==> src/rtl/cvp14_fetch_unit_if.sv <==
// rtl/cvp14_fetch_unit_if.sv - DRAM read port and decode handshake bundle for the fetch unit
interface cvp14_fetch_unit_if #(
    parameter int ADDR_W = 16,
    parameter int DATA_W = 16
) ();
    logic [ADDR_W-1:0] Addr;
    logic              RD;
    logic [DATA_W-1:0] DataIn;
    logic              Grant;
    logic              Redirect;
    logic [ADDR_W-1:0] RedirectPC;
    logic [DATA_W-1:0] Instruction;
    logic [ADDR_W-1:0] InstPC;
    logic              InstValid;
    logic              InstReady;

    modport master (
        output Addr, RD, Instruction, InstPC, InstValid,
        input  DataIn, Grant, Redirect, RedirectPC, InstReady
    );

    modport slave (
        input  Addr, RD, Instruction, InstPC, InstValid,
        output DataIn, Grant, Redirect, RedirectPC, InstReady
    );
endinterface

==> src/rtl/cvp14_fetch_unit.sv <==
// rtl/cvp14_fetch_unit.sv - CVP14 instruction fetch: sequential DRAM reads, in-flight tracking, instruction FIFO
module cvp14_fetch_unit #(
    parameter int          ADDR_W     = 16,
    parameter int          DATA_W     = 16,
    parameter int          FIFO_DEPTH = 4,
    parameter int          MEM_LAT    = 1,
    parameter int unsigned RESET_PC   = 0
) (
    input  logic                  Clk1,
    input  logic                  Reset,
    cvp14_fetch_unit_if.master    bus
);
    localparam int PTR_W = $clog2(FIFO_DEPTH);
    localparam int OCC_W = $clog2(FIFO_DEPTH + MEM_LAT + 1) + 1;

    logic [ADDR_W-1:0]  fetch_pc_q, fetch_pc_d;
    logic [MEM_LAT-1:0] fl_vld_q, fl_vld_d;
    logic [ADDR_W-1:0]  fl_pc_q [MEM_LAT];
    logic [DATA_W-1:0]  fifo_data_q [FIFO_DEPTH];
    logic [ADDR_W-1:0]  fifo_pc_q [FIFO_DEPTH];
    logic [PTR_W-1:0]   rd_ptr_q, rd_ptr_d;
    logic [PTR_W-1:0]   wr_ptr_q, wr_ptr_d;
    logic [PTR_W:0]     count_q, count_d;

    logic [OCC_W-1:0]   inflight;
    logic [OCC_W-1:0]   occupancy;
    logic               issue;
    logic               push;
    logic               pop;

    // Reads already issued reserve a FIFO slot, so the buffer can never overflow.
    always_comb begin
        inflight = '0;
        for (int i = 0; i < MEM_LAT; i++) begin
            inflight = inflight + OCC_W'(fl_vld_q[i]);
        end
        occupancy = OCC_W'(count_q) + inflight;
        issue     = bus.Grant && !bus.Redirect && !Reset && (occupancy < OCC_W'(FIFO_DEPTH));
        push      = fl_vld_q[MEM_LAT-1] && !bus.Redirect && !Reset;
        pop       = (count_q != '0) && bus.InstReady && !bus.Redirect && !Reset;
    end

    always_comb begin
        fetch_pc_d = fetch_pc_q + ADDR_W'(issue);
        count_d    = count_q + (PTR_W+1)'(push) - (PTR_W+1)'(pop);
        rd_ptr_d   = rd_ptr_q + PTR_W'(pop);
        wr_ptr_d   = wr_ptr_q + PTR_W'(push);
        fl_vld_d   = '0;
        fl_vld_d[0] = issue;
        for (int i = 1; i < MEM_LAT; i++) begin
            fl_vld_d[i] = fl_vld_q[i-1];
        end
        if (bus.Redirect) begin
            fetch_pc_d = bus.RedirectPC;
            count_d    = '0;
            rd_ptr_d   = '0;
            wr_ptr_d   = '0;
            fl_vld_d   = '0;
        end
    end

    always_ff @(posedge Clk1) begin
        if (Reset) begin
            fetch_pc_q <= ADDR_W'(RESET_PC);
            fl_vld_q   <= '0;
            count_q    <= '0;
            rd_ptr_q   <= '0;
            wr_ptr_q   <= '0;
        end else begin
            fetch_pc_q <= fetch_pc_d;
            fl_vld_q   <= fl_vld_d;
            count_q    <= count_d;
            rd_ptr_q   <= rd_ptr_d;
            wr_ptr_q   <= wr_ptr_d;
        end
    end

    // Payload storage carries no reset; validity lives entirely in fl_vld_q and count_q.
    always_ff @(posedge Clk1) begin
        fl_pc_q[0] <= fetch_pc_q;
        for (int i = 1; i < MEM_LAT; i++) begin
            fl_pc_q[i] <= fl_pc_q[i-1];
        end
        if (push) begin
            fifo_data_q[wr_ptr_q] <= bus.DataIn;
            fifo_pc_q[wr_ptr_q]   <= fl_pc_q[MEM_LAT-1];
        end
    end

    assign bus.RD          = issue;
    assign bus.Addr        = fetch_pc_q;
    assign bus.InstValid   = (count_q != '0);
    assign bus.Instruction = bus.InstValid ? fifo_data_q[rd_ptr_q] : '0;
    assign bus.InstPC      = bus.InstValid ? fifo_pc_q[rd_ptr_q] : '0;
endmodule

==> src/flat_wrapper.sv <==
// flat-port wrapper written by rule: the top's interface ports become plain ports
module cvp14_fetch_unit_flat 
#(
    parameter int          ADDR_W     = 16,
    parameter int          DATA_W     = 16,
    parameter int          FIFO_DEPTH = 4,
    parameter int          MEM_LAT    = 1,
    parameter int unsigned RESET_PC   = 0
)
  (Clk1, Reset, bus_Addr, bus_RD, bus_Instruction, bus_InstPC, bus_InstValid, bus_DataIn, bus_Grant, bus_Redirect, bus_RedirectPC, bus_InstReady);
  cvp14_fetch_unit_if #(.ADDR_W(ADDR_W), .DATA_W(DATA_W)) bus_i ();
  input  logic Clk1;
  input  logic Reset;
  output wire logic [$bits(bus_i.Addr)-1:0] bus_Addr;
  output wire logic [$bits(bus_i.RD)-1:0] bus_RD;
  output wire logic [$bits(bus_i.Instruction)-1:0] bus_Instruction;
  output wire logic [$bits(bus_i.InstPC)-1:0] bus_InstPC;
  output wire logic [$bits(bus_i.InstValid)-1:0] bus_InstValid;
  input wire logic [$bits(bus_i.DataIn)-1:0] bus_DataIn;
  input wire logic [$bits(bus_i.Grant)-1:0] bus_Grant;
  input wire logic [$bits(bus_i.Redirect)-1:0] bus_Redirect;
  input wire logic [$bits(bus_i.RedirectPC)-1:0] bus_RedirectPC;
  input wire logic [$bits(bus_i.InstReady)-1:0] bus_InstReady;
  assign bus_Addr = bus_i.Addr;
  assign bus_RD = bus_i.RD;
  assign bus_Instruction = bus_i.Instruction;
  assign bus_InstPC = bus_i.InstPC;
  assign bus_InstValid = bus_i.InstValid;
  assign bus_i.DataIn = bus_DataIn;
  assign bus_i.Grant = bus_Grant;
  assign bus_i.Redirect = bus_Redirect;
  assign bus_i.RedirectPC = bus_RedirectPC;
  assign bus_i.InstReady = bus_InstReady;
  cvp14_fetch_unit #(.ADDR_W(ADDR_W), .DATA_W(DATA_W), .FIFO_DEPTH(FIFO_DEPTH), .MEM_LAT(MEM_LAT), .RESET_PC(RESET_PC)) u_core (.Clk1(Clk1), .Reset(Reset), .bus(bus_i));
endmodule
==> config.mk <==
export PLATFORM = asap7
export DESIGN_NAME = cvp14_fetch_unit_flat
export DESIGN_NICKNAME = d
export VERILOG_FILES = /design/src/rtl/cvp14_fetch_unit_if.sv /design/src/rtl/cvp14_fetch_unit.sv /design/src/flat_wrapper.sv
export SDC_FILE = /design/constraint.sdc
export NUM_CORES = 1
export LEC_CHECK = 0
export BUFFER_PORTS_ARGS = -buffer_cell BUFx2_ASAP7_75t_R
export CAP_MARGIN = 10
export CORE_AREA = 1 1 16.8 17
export CORNER = TC
export DETAILED_ROUTE_END_ITERATION = 6
export DIE_AREA = 0 0 17.8 18
export GPL_ROUTABILITY_DRIVEN = 1
export PLACE_DENSITY = 0.65
export RECOVER_POWER = 50
export REMOVE_ABC_BUFFERS = 1
export SKIP_CTS_REPAIR_TIMING = 1
export SLEW_MARGIN = 20
export SYNTH_ARGS = -nofsm -noshare
export SYNTH_HDL_FRONTEND = slang
export SYNTH_SLANG_ARGS = --single-unit
==> constraint.sdc <==
# times in ps, capacitances in fF
create_clock -name Clk1 -period 420 [get_ports Clk1]
set_input_delay 21 -clock Clk1 [delete_from_list [all_inputs] [get_ports Clk1]]
set_output_delay 21 -clock Clk1 [all_outputs]
set_load 1 [all_outputs]
=== Word-level counts from Yosys, hierarchy flattened ===
Memory sizes are Yosys's and may differ from the RTL's. A register that Yosys moved wholly into a read port is not among the register bits.
Index checks and enable logic that the tools add are counted.

* $add $sub $neg: 6
* Magnitude comparators: 1
* Muxes and demuxes: 7
* Reduce and logical (&&, ||, !) cells: 12

{| class="wikitable"
|+ Operator list
! kind !! number
|-
| 16-bit 2-to-1 mux || 3
|-
| 16-bit by 1-bit adder with 16-bit output || 1
|-
| 1-bit logical AND || 8
|-
| 2-bit by 1-bit adder with 2-bit output || 2
|-
| 3-bit by 1-bit adder with 4-bit output || 1
|-
| 4-bit by 3-bit less-than comparator with 1-bit output (second input constant) || 1
|-
| 2-bit 2-to-1 mux || 2
|-
| 3-bit by 1-bit adder with 3-bit output || 1
|-
| 3-bit nonzero test || 1
|-
| 3-bit by 1-bit subtractor with 3-bit output || 1
|-
| 1-bit logical NOT || 2
|-
| 1-bit 2-to-1 mux || 2
|-
| 2-bit OR reduction || 1
|}

* Register bits after elaboration: 24
* Bits in writable memories: 144
* Bits of input ports: 37
* Output and inout bits: 50
* Logic and storage cells: 34
* Memories: 3

{| class="wikitable"
|+ Memory list
! memory !! depth !! bits a word !! read ports !! clocked after memory_dff !! write ports !! line !! source
|-
| u_core.fifo_data_q || 4 || 16 || 1 || 1 || 1 || cvp14_fetch_unit.sv:19 || <nowiki>logic [DATA_W-1:0] fifo_data_q [FIFO_DEPTH];</nowiki>
|-
| u_core.fifo_pc_q || 4 || 16 || 1 || 1 || 1 || cvp14_fetch_unit.sv:20 || <nowiki>logic [ADDR_W-1:0] fifo_pc_q [FIFO_DEPTH];</nowiki>
|-
| u_core.fl_pc_q || 1 || 16 || 1 || 0 || 1 || cvp14_fetch_unit.sv:18 || <nowiki>logic [ADDR_W-1:0] fl_pc_q [MEM_LAT];</nowiki>
|}

=== Depth between registers and ports, before layout ===
Gate-level depths: netlist of run 1.

* Depth in word-level cells: 6
* Mapped depth: 9
* Depth with buffers taken out: 7

=== Worst setup path before layout of run 1 ===
Ideal clock, no wire load.

* Path type: reg-to-reg
* Start: register u_core.count_q[1]
* End: register u_core.count_q[2]
* Setup time: 17.3 ps
* Arrival: 297.0 ps
* Data required time: 402.7 ps
* Slack: 105.7 ps
* Cell stages (with the launch flop): 8
* Path buffers: 0
* Clock period less this slack: 314.3 ps
* Path through: DFFHQNx1 -> NAND3x1 -> AND3x1 -> NAND2x1 -> FAx1 -> XNOR2x2 -> XNOR2x2 -> AND2x2

* Longest elaborated chain between the ends: 5
* Elaborated cells on any way between the ends: 6
* Those cells by class: add/sub: 2; reduce/logical: 4

{| class="wikitable"
|+ Ends and longest elaborated chain
! what !! line !! source
|-
| start, declared || cvp14_fetch_unit.sv:23 || <nowiki>logic [PTR_W:0] count_q, count_d;</nowiki>
|-
| start signal, assigned || cvp14_fetch_unit.sv:72 || <nowiki>count_q <= count_d;</nowiki>
|-
| branches (longest 4 deep; another with 3-bit by 1-bit adder with 3-bit output) || n/a ||
|-
| 3-bit by 1-bit subtractor with 3-bit output * || cvp14_fetch_unit.sv:45 || <nowiki>count_d = count_q + (PTR_W+1)'(push) - (PTR_W+1)'(pop);</nowiki>
|}

Every way passes the cells marked *.
A chain may end at the register's enable or synchronous reset.

==> flow_summary.toml, run 1 <==
[run_status]
status = "complete, no violations"

[finish]
num_antenna_cells = 0
area_growth_pct = 18.8
finalNonFillerCells = 1160
nets = 1070
final_layout_size_suffix_gt1_frac = 0.457
fill_cells = 1324

[routing]
routed_wl_mm = 2.16
firstDrtPassIters = 4
ant_nets = 0
drt_iter0_markers = 166
wl_per_cell_um = 1.86
vias = 7845
drcViolationCount = 0
via_per_inst = 6.76

[setup_path]
critPathLaunchType = "flop"
cp.required_ps = 399
end_kind = "output pin"
worstPathMaxFanout = 42
arrival_ps = 369
path_class = "reg2out"

[clock_tree]
cts_buffer_depth = 2
clk_pin_slew_ps = 16
cts_tree = "done"
root_buffer = "BUFx4"
cts_buffers = 17
htreeDepth = 4
worstSkewPairLatency_ps = 85
cts.sinks = 168

[die]
die_w_um = 17.8
die_y_um = 18
start_util = 0.448
num_rows = 58
pin_count = 87
core_um2 = 247
die-area_um2 = 320

[yosys]
synth-seq-cells = 168
synth_area_leaders = "DFFHQNx1 44%, NAND2x1 8.1%, OA211x2 6.8%"
synth_area_um2 = 111
yosys_warnings = 1
yosysSeqAreaShare = 0.442
syn_inst = 851
synthFlopType = "DFFHQNx1"
synth_largest_area_cell = "DFFHQNx1"
synth_top_area_frac = 0.442
avgSynthCellArea_um2 = 0.130
async_reset_ff_frac = 0
yosysUniqueCellTypes = 33

[sta]
worst_clock_skew_ps = 5.08
period_needed_ps = 390
fin_crit_sh = 0.930
tightest_slew_ps = 231
hold_ws_ps = 1.95
relSlewSlack = 0.278
slew_viol_final = 0
setup_viol = 0
max_freq_mhz = 2560
hold_viol_final = 0
rsz0062_at_grt = "no"

[power]
sequentialPowerShare = 0.489
combPwrFrac = 0.125
powerDensity_nw_per_um2 = 8810
p_leak_uw = 0.129
power.total_uw = 1160
p_sw_frac = 0.226
ir_drop_v = 0.00397
p_clk_frac = 0.386
power_switching_uw = 262
p_int_uw = 897

[min_path]
min_path_type = "in2reg"

[global_route]
grt_pass1_vias = 6493
overflow = 0
grt_usage = 0.0795
grt_max_degree = 43
grt_pass1_wl_mm = 3.28

[flow_run]
maxCapViolations = 0

[placed_design]
dp_hpwl_mm = 1.34
routabilityCongestion = 0.554
io_buffers = 86
placedCellCount = 1008
[registers in the layout, summed over array words and instances (netlist names)]
signal and cells:
u_core.fifo_pc_q 64, u_core.wr_ptr_q 2, u_core.count_q 3, u_core.fifo_data_q 64, u_core.fl_vld_q 1, u_core.bus.Addr 16
u_core.rd_ptr_q 2, u_core.fl_pc_q 16
[path summary, 6_finish.rpt]
check,start,end,slack (ps),cells past startpoint
max,u_core.rd_ptr_q[0],bus_Instruction[8],30,5
min,bus_InstReady,u_core.count_q[0],2,5
max reg2reg,u_core.fl_vld_q,u_core.fifo_data_q[2][11],98,6
min reg2reg,u_core.bus.Addr[14],u_core.fl_pc_q[0][14],52,1
[cell families after synthesis]
family | Yosys count | share of synthesized area
AO/OA/AOI/OAI | 250 | 0.244
adder cells (fa/ha/maj) | 1 | 0.00184
AND/OR/NAND/NOR | 273 | 0.223
XOR/XNOR | 6 | 0.00869
flip-flops | 168 | 0.442
buffers and inverters | 153 | 0.0801
[final cells by class]
cell class | count | area (um^2) | share of cell area
clock buffers | 28 | 5.53 | 0.0420
clock inverters | 3 | 0.219 | 0.00166
inverters | 94 | 4.21 | 0.0320
multi-input cells | 530 | 52.8 | 0.402
flip-flops and latches | 168 | 49.0 | 0.373
well taps | 116 | 3.38 | 0.0257
repair buffers | 221 | 16.4 | 0.125
[metrics by stage]
step / setup TNS, ps / utilization / worst slack (ps) / area, um^2
2_1_floorplan: -5507 / - / -190 / 106
3_3_place_gp: 0 / 0.474 / 114 / 117
3_5_place_dp: 0 / 0.474 / 112 / 117
4_1_cts: 0 / 0.498 / 36.1 / 123
5_1_grt: 0 / 0.533 / 15.7 / 132
6_report: 0 / 0.533 / 29.6 / 132
[layer usage]
metal	vias up	wire length [um]	global-route usage
M1	3196	-	-
M2	4260	920	0.195
M3	336	1020	0.149
M4	53	167	0.0260
M5	0	43	0.0206
M6	0	0	0
M7	-	0	0
[power by group through the flow]
stage / sequential (uW) / combinational (uW) / clock (uW)
after CTS: 567 / 126 / 451
final: 566 / 145 / 448
after detailed placement: 581 / 125 / 0
after global placement: 581 / 124 / 0
after floorplan: 578 / 102 / 0
after global routing: 568 / 153 / 467
[critical path, stage by stage, from the launching register on]
cell      delay (ps)
DFFHQNx3         118
BUFx6f            54
NAND2x1           25
OA211x2           29
OA21x2            23
BUFx2             19
[cell usage in the layout, fill, tap and decap left out, types with 2 or more instances in the layout]
master,count
AND3x1,8
AO221x1,3
BUFx10,17
AND5x1,6
AO22x1,2
AND4x1,6
OR3x1,18
XNOR2x2,5
NAND2x1,102
BUFx24,3
AO32x1,5
INVx1,93
BUFx4f,3
BUFx2,218
AOI21x1,37
AO21x1,64
OA211x2,65
BUFx6f,3
OR4x2,2
OR2x2,5
BUFx3,4
DFFHQNx1,167
AO221x2,3
OR4x1,8
NOR3x1,3
OA21x2,66
INVx3,3
AO31x2,3
NOR2x1,41
AND2x2,72
[cells in the mapped netlist (8+ instances only)]
master,number
AND2x2,72
AND3x1,8
AO21x1,64
AOI21x1,37
BUFx2,47
BUFx3,9
DFFHQNx1,168
INVx1,93
NAND2x1,102
NOR2x1,41
OA211x2,65
OA21x2,66
OR3x1,18
Note: power is estimated with default switching activity, not from simulation.
==> run 2: changes to the inputs <==
--- a/config.mk
+++ b/config.mk
@@ -12,7 +12,7 @@
 export DETAILED_ROUTE_END_ITERATION = 6
 export DIE_AREA = 0 0 17.8 18
 export GPL_ROUTABILITY_DRIVEN = 1
-export PLACE_DENSITY = 0.65
+export PLACE_DENSITY = 0.68
 export RECOVER_POWER = 50
 export REMOVE_ABC_BUFFERS = 1
 export SKIP_CTS_REPAIR_TIMING = 1
==> flow_summary.toml, run 2 (synthesized netlist as in run 1, its figures left out) <==
[run_status]
status = "complete, no violations"

[clock_tree]
htreeDepth = 4
cts_buffer_depth = 2
cts_tree = "done"
clk_pin_slew_ps = 17
cts_buffers = 17
cts.sinks = 168
root_buffer = "BUFx4"
worstSkewPairLatency_ps = 86

[finish]
fill_cells = 1269
num_antenna_cells = 0
nets = 1067
final_common_cell = "BUFx2"
final_layout_size_suffix_gt1_frac = 0.457
largestRegisters = "u_core.fifo_data_q: 64 flops, u_core.fifo_pc_q: 64 flops"
area_growth_pct = 18.6
final_cell_mix = "212 x BUFx2, 167 x DFFHQNx1, 102 x NAND2x1, 93 x INVx1, 72 x AND2x2"

[sta]
worst_slack_ps = 21.2
max_freq_mhz = 2510
rsz0062_at_grt = "no"
setup_viol = 0
relSlewSlack = 0.299
tightest_slew_ps = 224
hold_viol_final = 0
worst_clock_skew_ps = 5.62
fin_crit_sh = 0.950
slew_viol_final = 0
period_needed_ps = 399
hold_ws_ps = 3.08

[flow_run]
maxCapViolations = 0

[setup_path]
cp_top_family = "flip-flops"
slowest_delay_ps = 107
slowest_stage = "DFFHQNx3"
critPathLaunchType = "flop"
crit_chain = "BUFx10 -> NAND2x1 -> OA211x2 -> OA21x2 -> BUFx2"
arrival_ps = 378
cp.required_ps = 399
end_kind = "output pin"
path_class = "reg2out"
worst-path-buf-inv = 2
worstPathMaxFanout = 60

[routing]
firstDrtPassIters = 6
wl_m4_um = 162
ant_nets = 0
wl_per_cell_um = 1.86
vias = 7773
via_per_inst = 6.71
wl_m2_um = 929
drcViolationCount = 0
routed_wl_mm = 2.15
dr_wl_m3_mm = 1.02
drt_iter0_markers = 223

[global_route]
grt_max_degree = 61
grt_usage = 0.0793
overflow = 0
grt_pass1_vias = 6514
grt_pass1_wl_mm = 3.29

[power]
sequentialPowerShare = 0.491
powerDensity_nw_per_um2 = 8780
p_clk_frac = 0.382
ir_drop_v = 0.00386
power_switching_uw = 280
p_leak_uw = 0.128
p_int_uw = 872
p_sw_frac = 0.243
combPwrFrac = 0.128

[die]
num_rows = 58
core_um2 = 247
die_w_um = 17.8
die_y_um = 18
pin_count = 87
start_util = 0.448
die-area_um2 = 320

[placed_design]
io_buffers = 86
place_ws_ps = 118
routabilityCongestion = 0.533
dp_hpwl_mm = 1.35

[min_path]
min_path_type = "in2reg"
[run 2: worst register-to-register path: cells and delay by family, from the launching register on]
kind	cells	stage delay [ps]
DFF	1	85
buffers and inverters	2	42
AOI/OAI and AO/OA	1	23
and+or+nand+nor	3	146
[run 2: stage by stage]
stage	power (uW)	setup TNS, ps	util	area [um^2]	cells
2_1_floorplan	681	-5507	-	106	792
3_3_place_gp	706	0	0.474	117	1007
3_5_place_dp	707	0	0.474	117	1007
4_1_cts	1140	0	0.497	123	1039
5_1_grt	1180	0	0.532	131	1158
6_report	1150	0	0.532	131	1158
[run 2: routing by layer]
| metal | vias up | GRT usage | part of all wire |
|---|---|---|---|
| M5 | 0 | 0.0181 | 0.017 |
| M6 | 0 | 0 | 0 |
| M7 | - | 0 | 0 |
| M1 | 3191 | - | - |
| M2 | 4217 | 0.201 | 0.43 |
| M3 | 317 | 0.147 | 0.47 |
| M4 | 48 | 0.0238 | 0.075 |
[run 2: power groups by stage]
stage                     Clock, uW  Sequential, uW  Combinational [uW]
after global routing            459             567                 156
after detailed placement          0             581                 126
after floorplan                   0             578                 102
after CTS                       443             566                 126
after global placement            0             581                 125
final                           440             565                 147
[run 2: layout make-up]
type                       count  area [um^2]  area share
multi-input combinational    530         52.9       0.403
sequential                   168         49.0       0.373
timing repair buffer         218         16.2       0.123
clock buffer                  23         4.74      0.0361
inverter                      94         4.21      0.0321
tap                          116         3.38      0.0258
clock inverter                 9        0.904     0.00689
[run 2: path summary, 6_finish.rpt]
kind / endpoint / cells after the start / from / slack (ps)
max: bus_InstPC[7] / 5 / u_core.rd_ptr_q[0] / 21
min: u_core.bus.Addr[0] / 4 / bus_Redirect / 3
max reg2reg: u_core.bus.Addr[11] / 6 / u_core.fl_vld_q / 114
min reg2reg: u_core.fl_pc_q[0][14] / 1 / u_core.bus.Addr[14] / 52
==> run 3: changes to the inputs <==
--- a/config.mk
+++ b/config.mk
@@ -9,6 +9,7 @@
 export CAP_MARGIN = 10
 export CORE_AREA = 1 1 16.8 17
 export CORNER = TC
+export CTS_BUF_LIST = BUFx4_ASAP7_75t_R BUFx8_ASAP7_75t_R
 export DETAILED_ROUTE_END_ITERATION = 6
 export DIE_AREA = 0 0 17.8 18
 export GPL_ROUTABILITY_DRIVEN = 1
==> constraint.sdc (replaced) <==
# times in ps, capacitances in fF
create_clock -name Clk1 -period 420 [get_ports Clk1]
set_input_delay 42 -clock Clk1 [delete_from_list [all_inputs] [get_ports Clk1]]
set_output_delay 42 -clock Clk1 [all_outputs]
set_load 1 [all_outputs]
==> flow_summary.toml, run 3 (synthesized netlist as in run 1, its figures left out) <==
[run_status]
status = "complete, no violations"

[sta]
hold_viol_final = 0
period_needed_ps = 396
tightest_slew_ps = 230
rsz0062_at_grt = "no"
max_freq_mhz = 2530
relSlewSlack = 0.283
slew_viol_final = 0
fin_crit_sh = 0.942
setup_viol = 0
worst_clock_skew_ps = 4.71

[setup_path]
r2r-end = "u_core.rd_ptr_q[1]"
path_class = "reg2out"
critPathLaunchType = "flop"
end_kind = "output pin"
r2r-start = "u_core.count_q[1]"
arrival_ps = 354
r2r_slack_ps = 113
ff2ff_path_depth = 5
cp.required_ps = 378
worstPathMaxFanout = 32

[die]
start_util = 0.448
die-area_um2 = 320
die_y_um = 18
core_um2 = 247
pin_count = 87
die_w_um = 17.8
num_rows = 58

[finish]
fill_cells = 1311
finalNonFillerCells = 1080
largestRegisters = "u_core.fifo_data_q: 64 flops, u_core.fifo_pc_q: 64 flops"
nets = 989
area_growth_pct = 12.2
final_cell_mix = "167 x DFFHQNx1, 134 x BUFx2, 102 x NAND2x1, 93 x INVx1, 72 x AND2x2"
final_layout_size_suffix_gt1_frac = 0.412
finalInstanceArea_um2 = 124
num_antenna_cells = 0
final_common_cell = "DFFHQNx1"
utilization = 0.503

[clock_tree]
worstSkewPairLatency_ps = 79
cts_tree = "done"
cts_buffers = 17
clk_pin_slew_ps = 21
htreeDepth = 4
root_buffer = "BUFx4"
cts_buffer_depth = 2
cts.sinks = 168

[routing]
routed_wl_mm = 2.14
drcViolationCount = 0
via_per_inst = 6.89
vias = 7444
drt_iter0_markers = 156
wl_per_cell_um = 1.98
firstDrtPassIters = 3
ant_nets = 0

[power]
p_leak_uw = 0.119
powerDensity_nw_per_um2 = 8430
ir_drop_v = 0.00327

[global_route]
grt_usage = 0.0810
grt_pass1_wl_mm = 3.35
overflow = 0
grt_pass1_vias = 6694
grt_max_degree = 81

[placed_design]
dp_hpwl_mm = 1.37
io_buffers = 86
placedCellCount = 1007
routabilityCongestion = 0.536
place_area_um2 = 117

[min_path]
hold_end = "u_core.fifo_data_q[2][3]"
worstHoldPathCells = 3
min_path_type = "in2reg"
worst_hold_startpoint = "bus_DataIn[3]"

[flow_run]
maxCapViolations = 0
run 3: worst max path at each step:
| stage | startpoint | endpoint | slack [ps] | cells after the start |
|---|---|---|---|---|
| global placement | u_core.rd_ptr_q[1] | bus_InstPC[13] | 107 | 4 |
| global route | u_core.rd_ptr_q[1] | bus_InstPC[2] | 8 | 4 |
| finish | u_core.rd_ptr_q[1] | bus_Instruction[12] | 24 | 4 |
| detailed placement | u_core.rd_ptr_q[1] | bus_InstPC[0] | 108 | 4 |
| floorplan | u_core.rd_ptr_q[0] | u_core.rd_ptr_q[1] | -190 | 4 |
| CTS | u_core.rd_ptr_q[1] | bus_InstPC[13] | 20 | 4 |
run 3: metal layers:
metal  global-route usage  vias up  wire [um]
M1                      -     3035          -
M2                  0.199     4048        921
M3                  0.155      320       1010
M4                 0.0219       41        163
M5                 0.0205        0         40
M6                      0        0          0
M7                      0        -          0
run 3: stage by stage:
step | setup WS, ps | total power, uW | hold WS, ps | TNS [ps]
after global placement | 107 | 706 | 53.2 | 0
after CTS | 20.0 | 1050 | -19.9 | 0
after detailed placement | 108 | 707 | 53.6 | 0
final | 24.3 | 1050 | 4.04 | 0
after global routing | 7.92 | 1080 | 0.117 | 0
after floorplan | -190 | 681 | 36.7 | -6179
run 3: final cells by class:
cell class | instances | area (um^2) | area share
well taps | 116 | 3.38 | 0.0272
clock buffers | 20 | 3.28 | 0.0264
repair buffers | 140 | 10.4 | 0.0833
flip-flops and latches | 168 | 49.0 | 0.395
clock inverters | 12 | 1.17 | 0.00939
inverters | 94 | 4.21 | 0.0339
multi-input cells | 530 | 52.8 | 0.425
run 3: worst max-delay path, stage by stage (launching register included):
cell and delay [ps]:
DFFHQNx1 56, INVx1 81, OA211x2 86, OA21x2 26
BUFx2 20
run 3: power by group:
part | switching, uW | internal (uW) | total (uW)
Sequential | 31.5 | 532 | 563
Clock | 187 | 164 | 352
Combinational | 52.0 | 80.4 | 133
Total | 271 | 777 | 1050
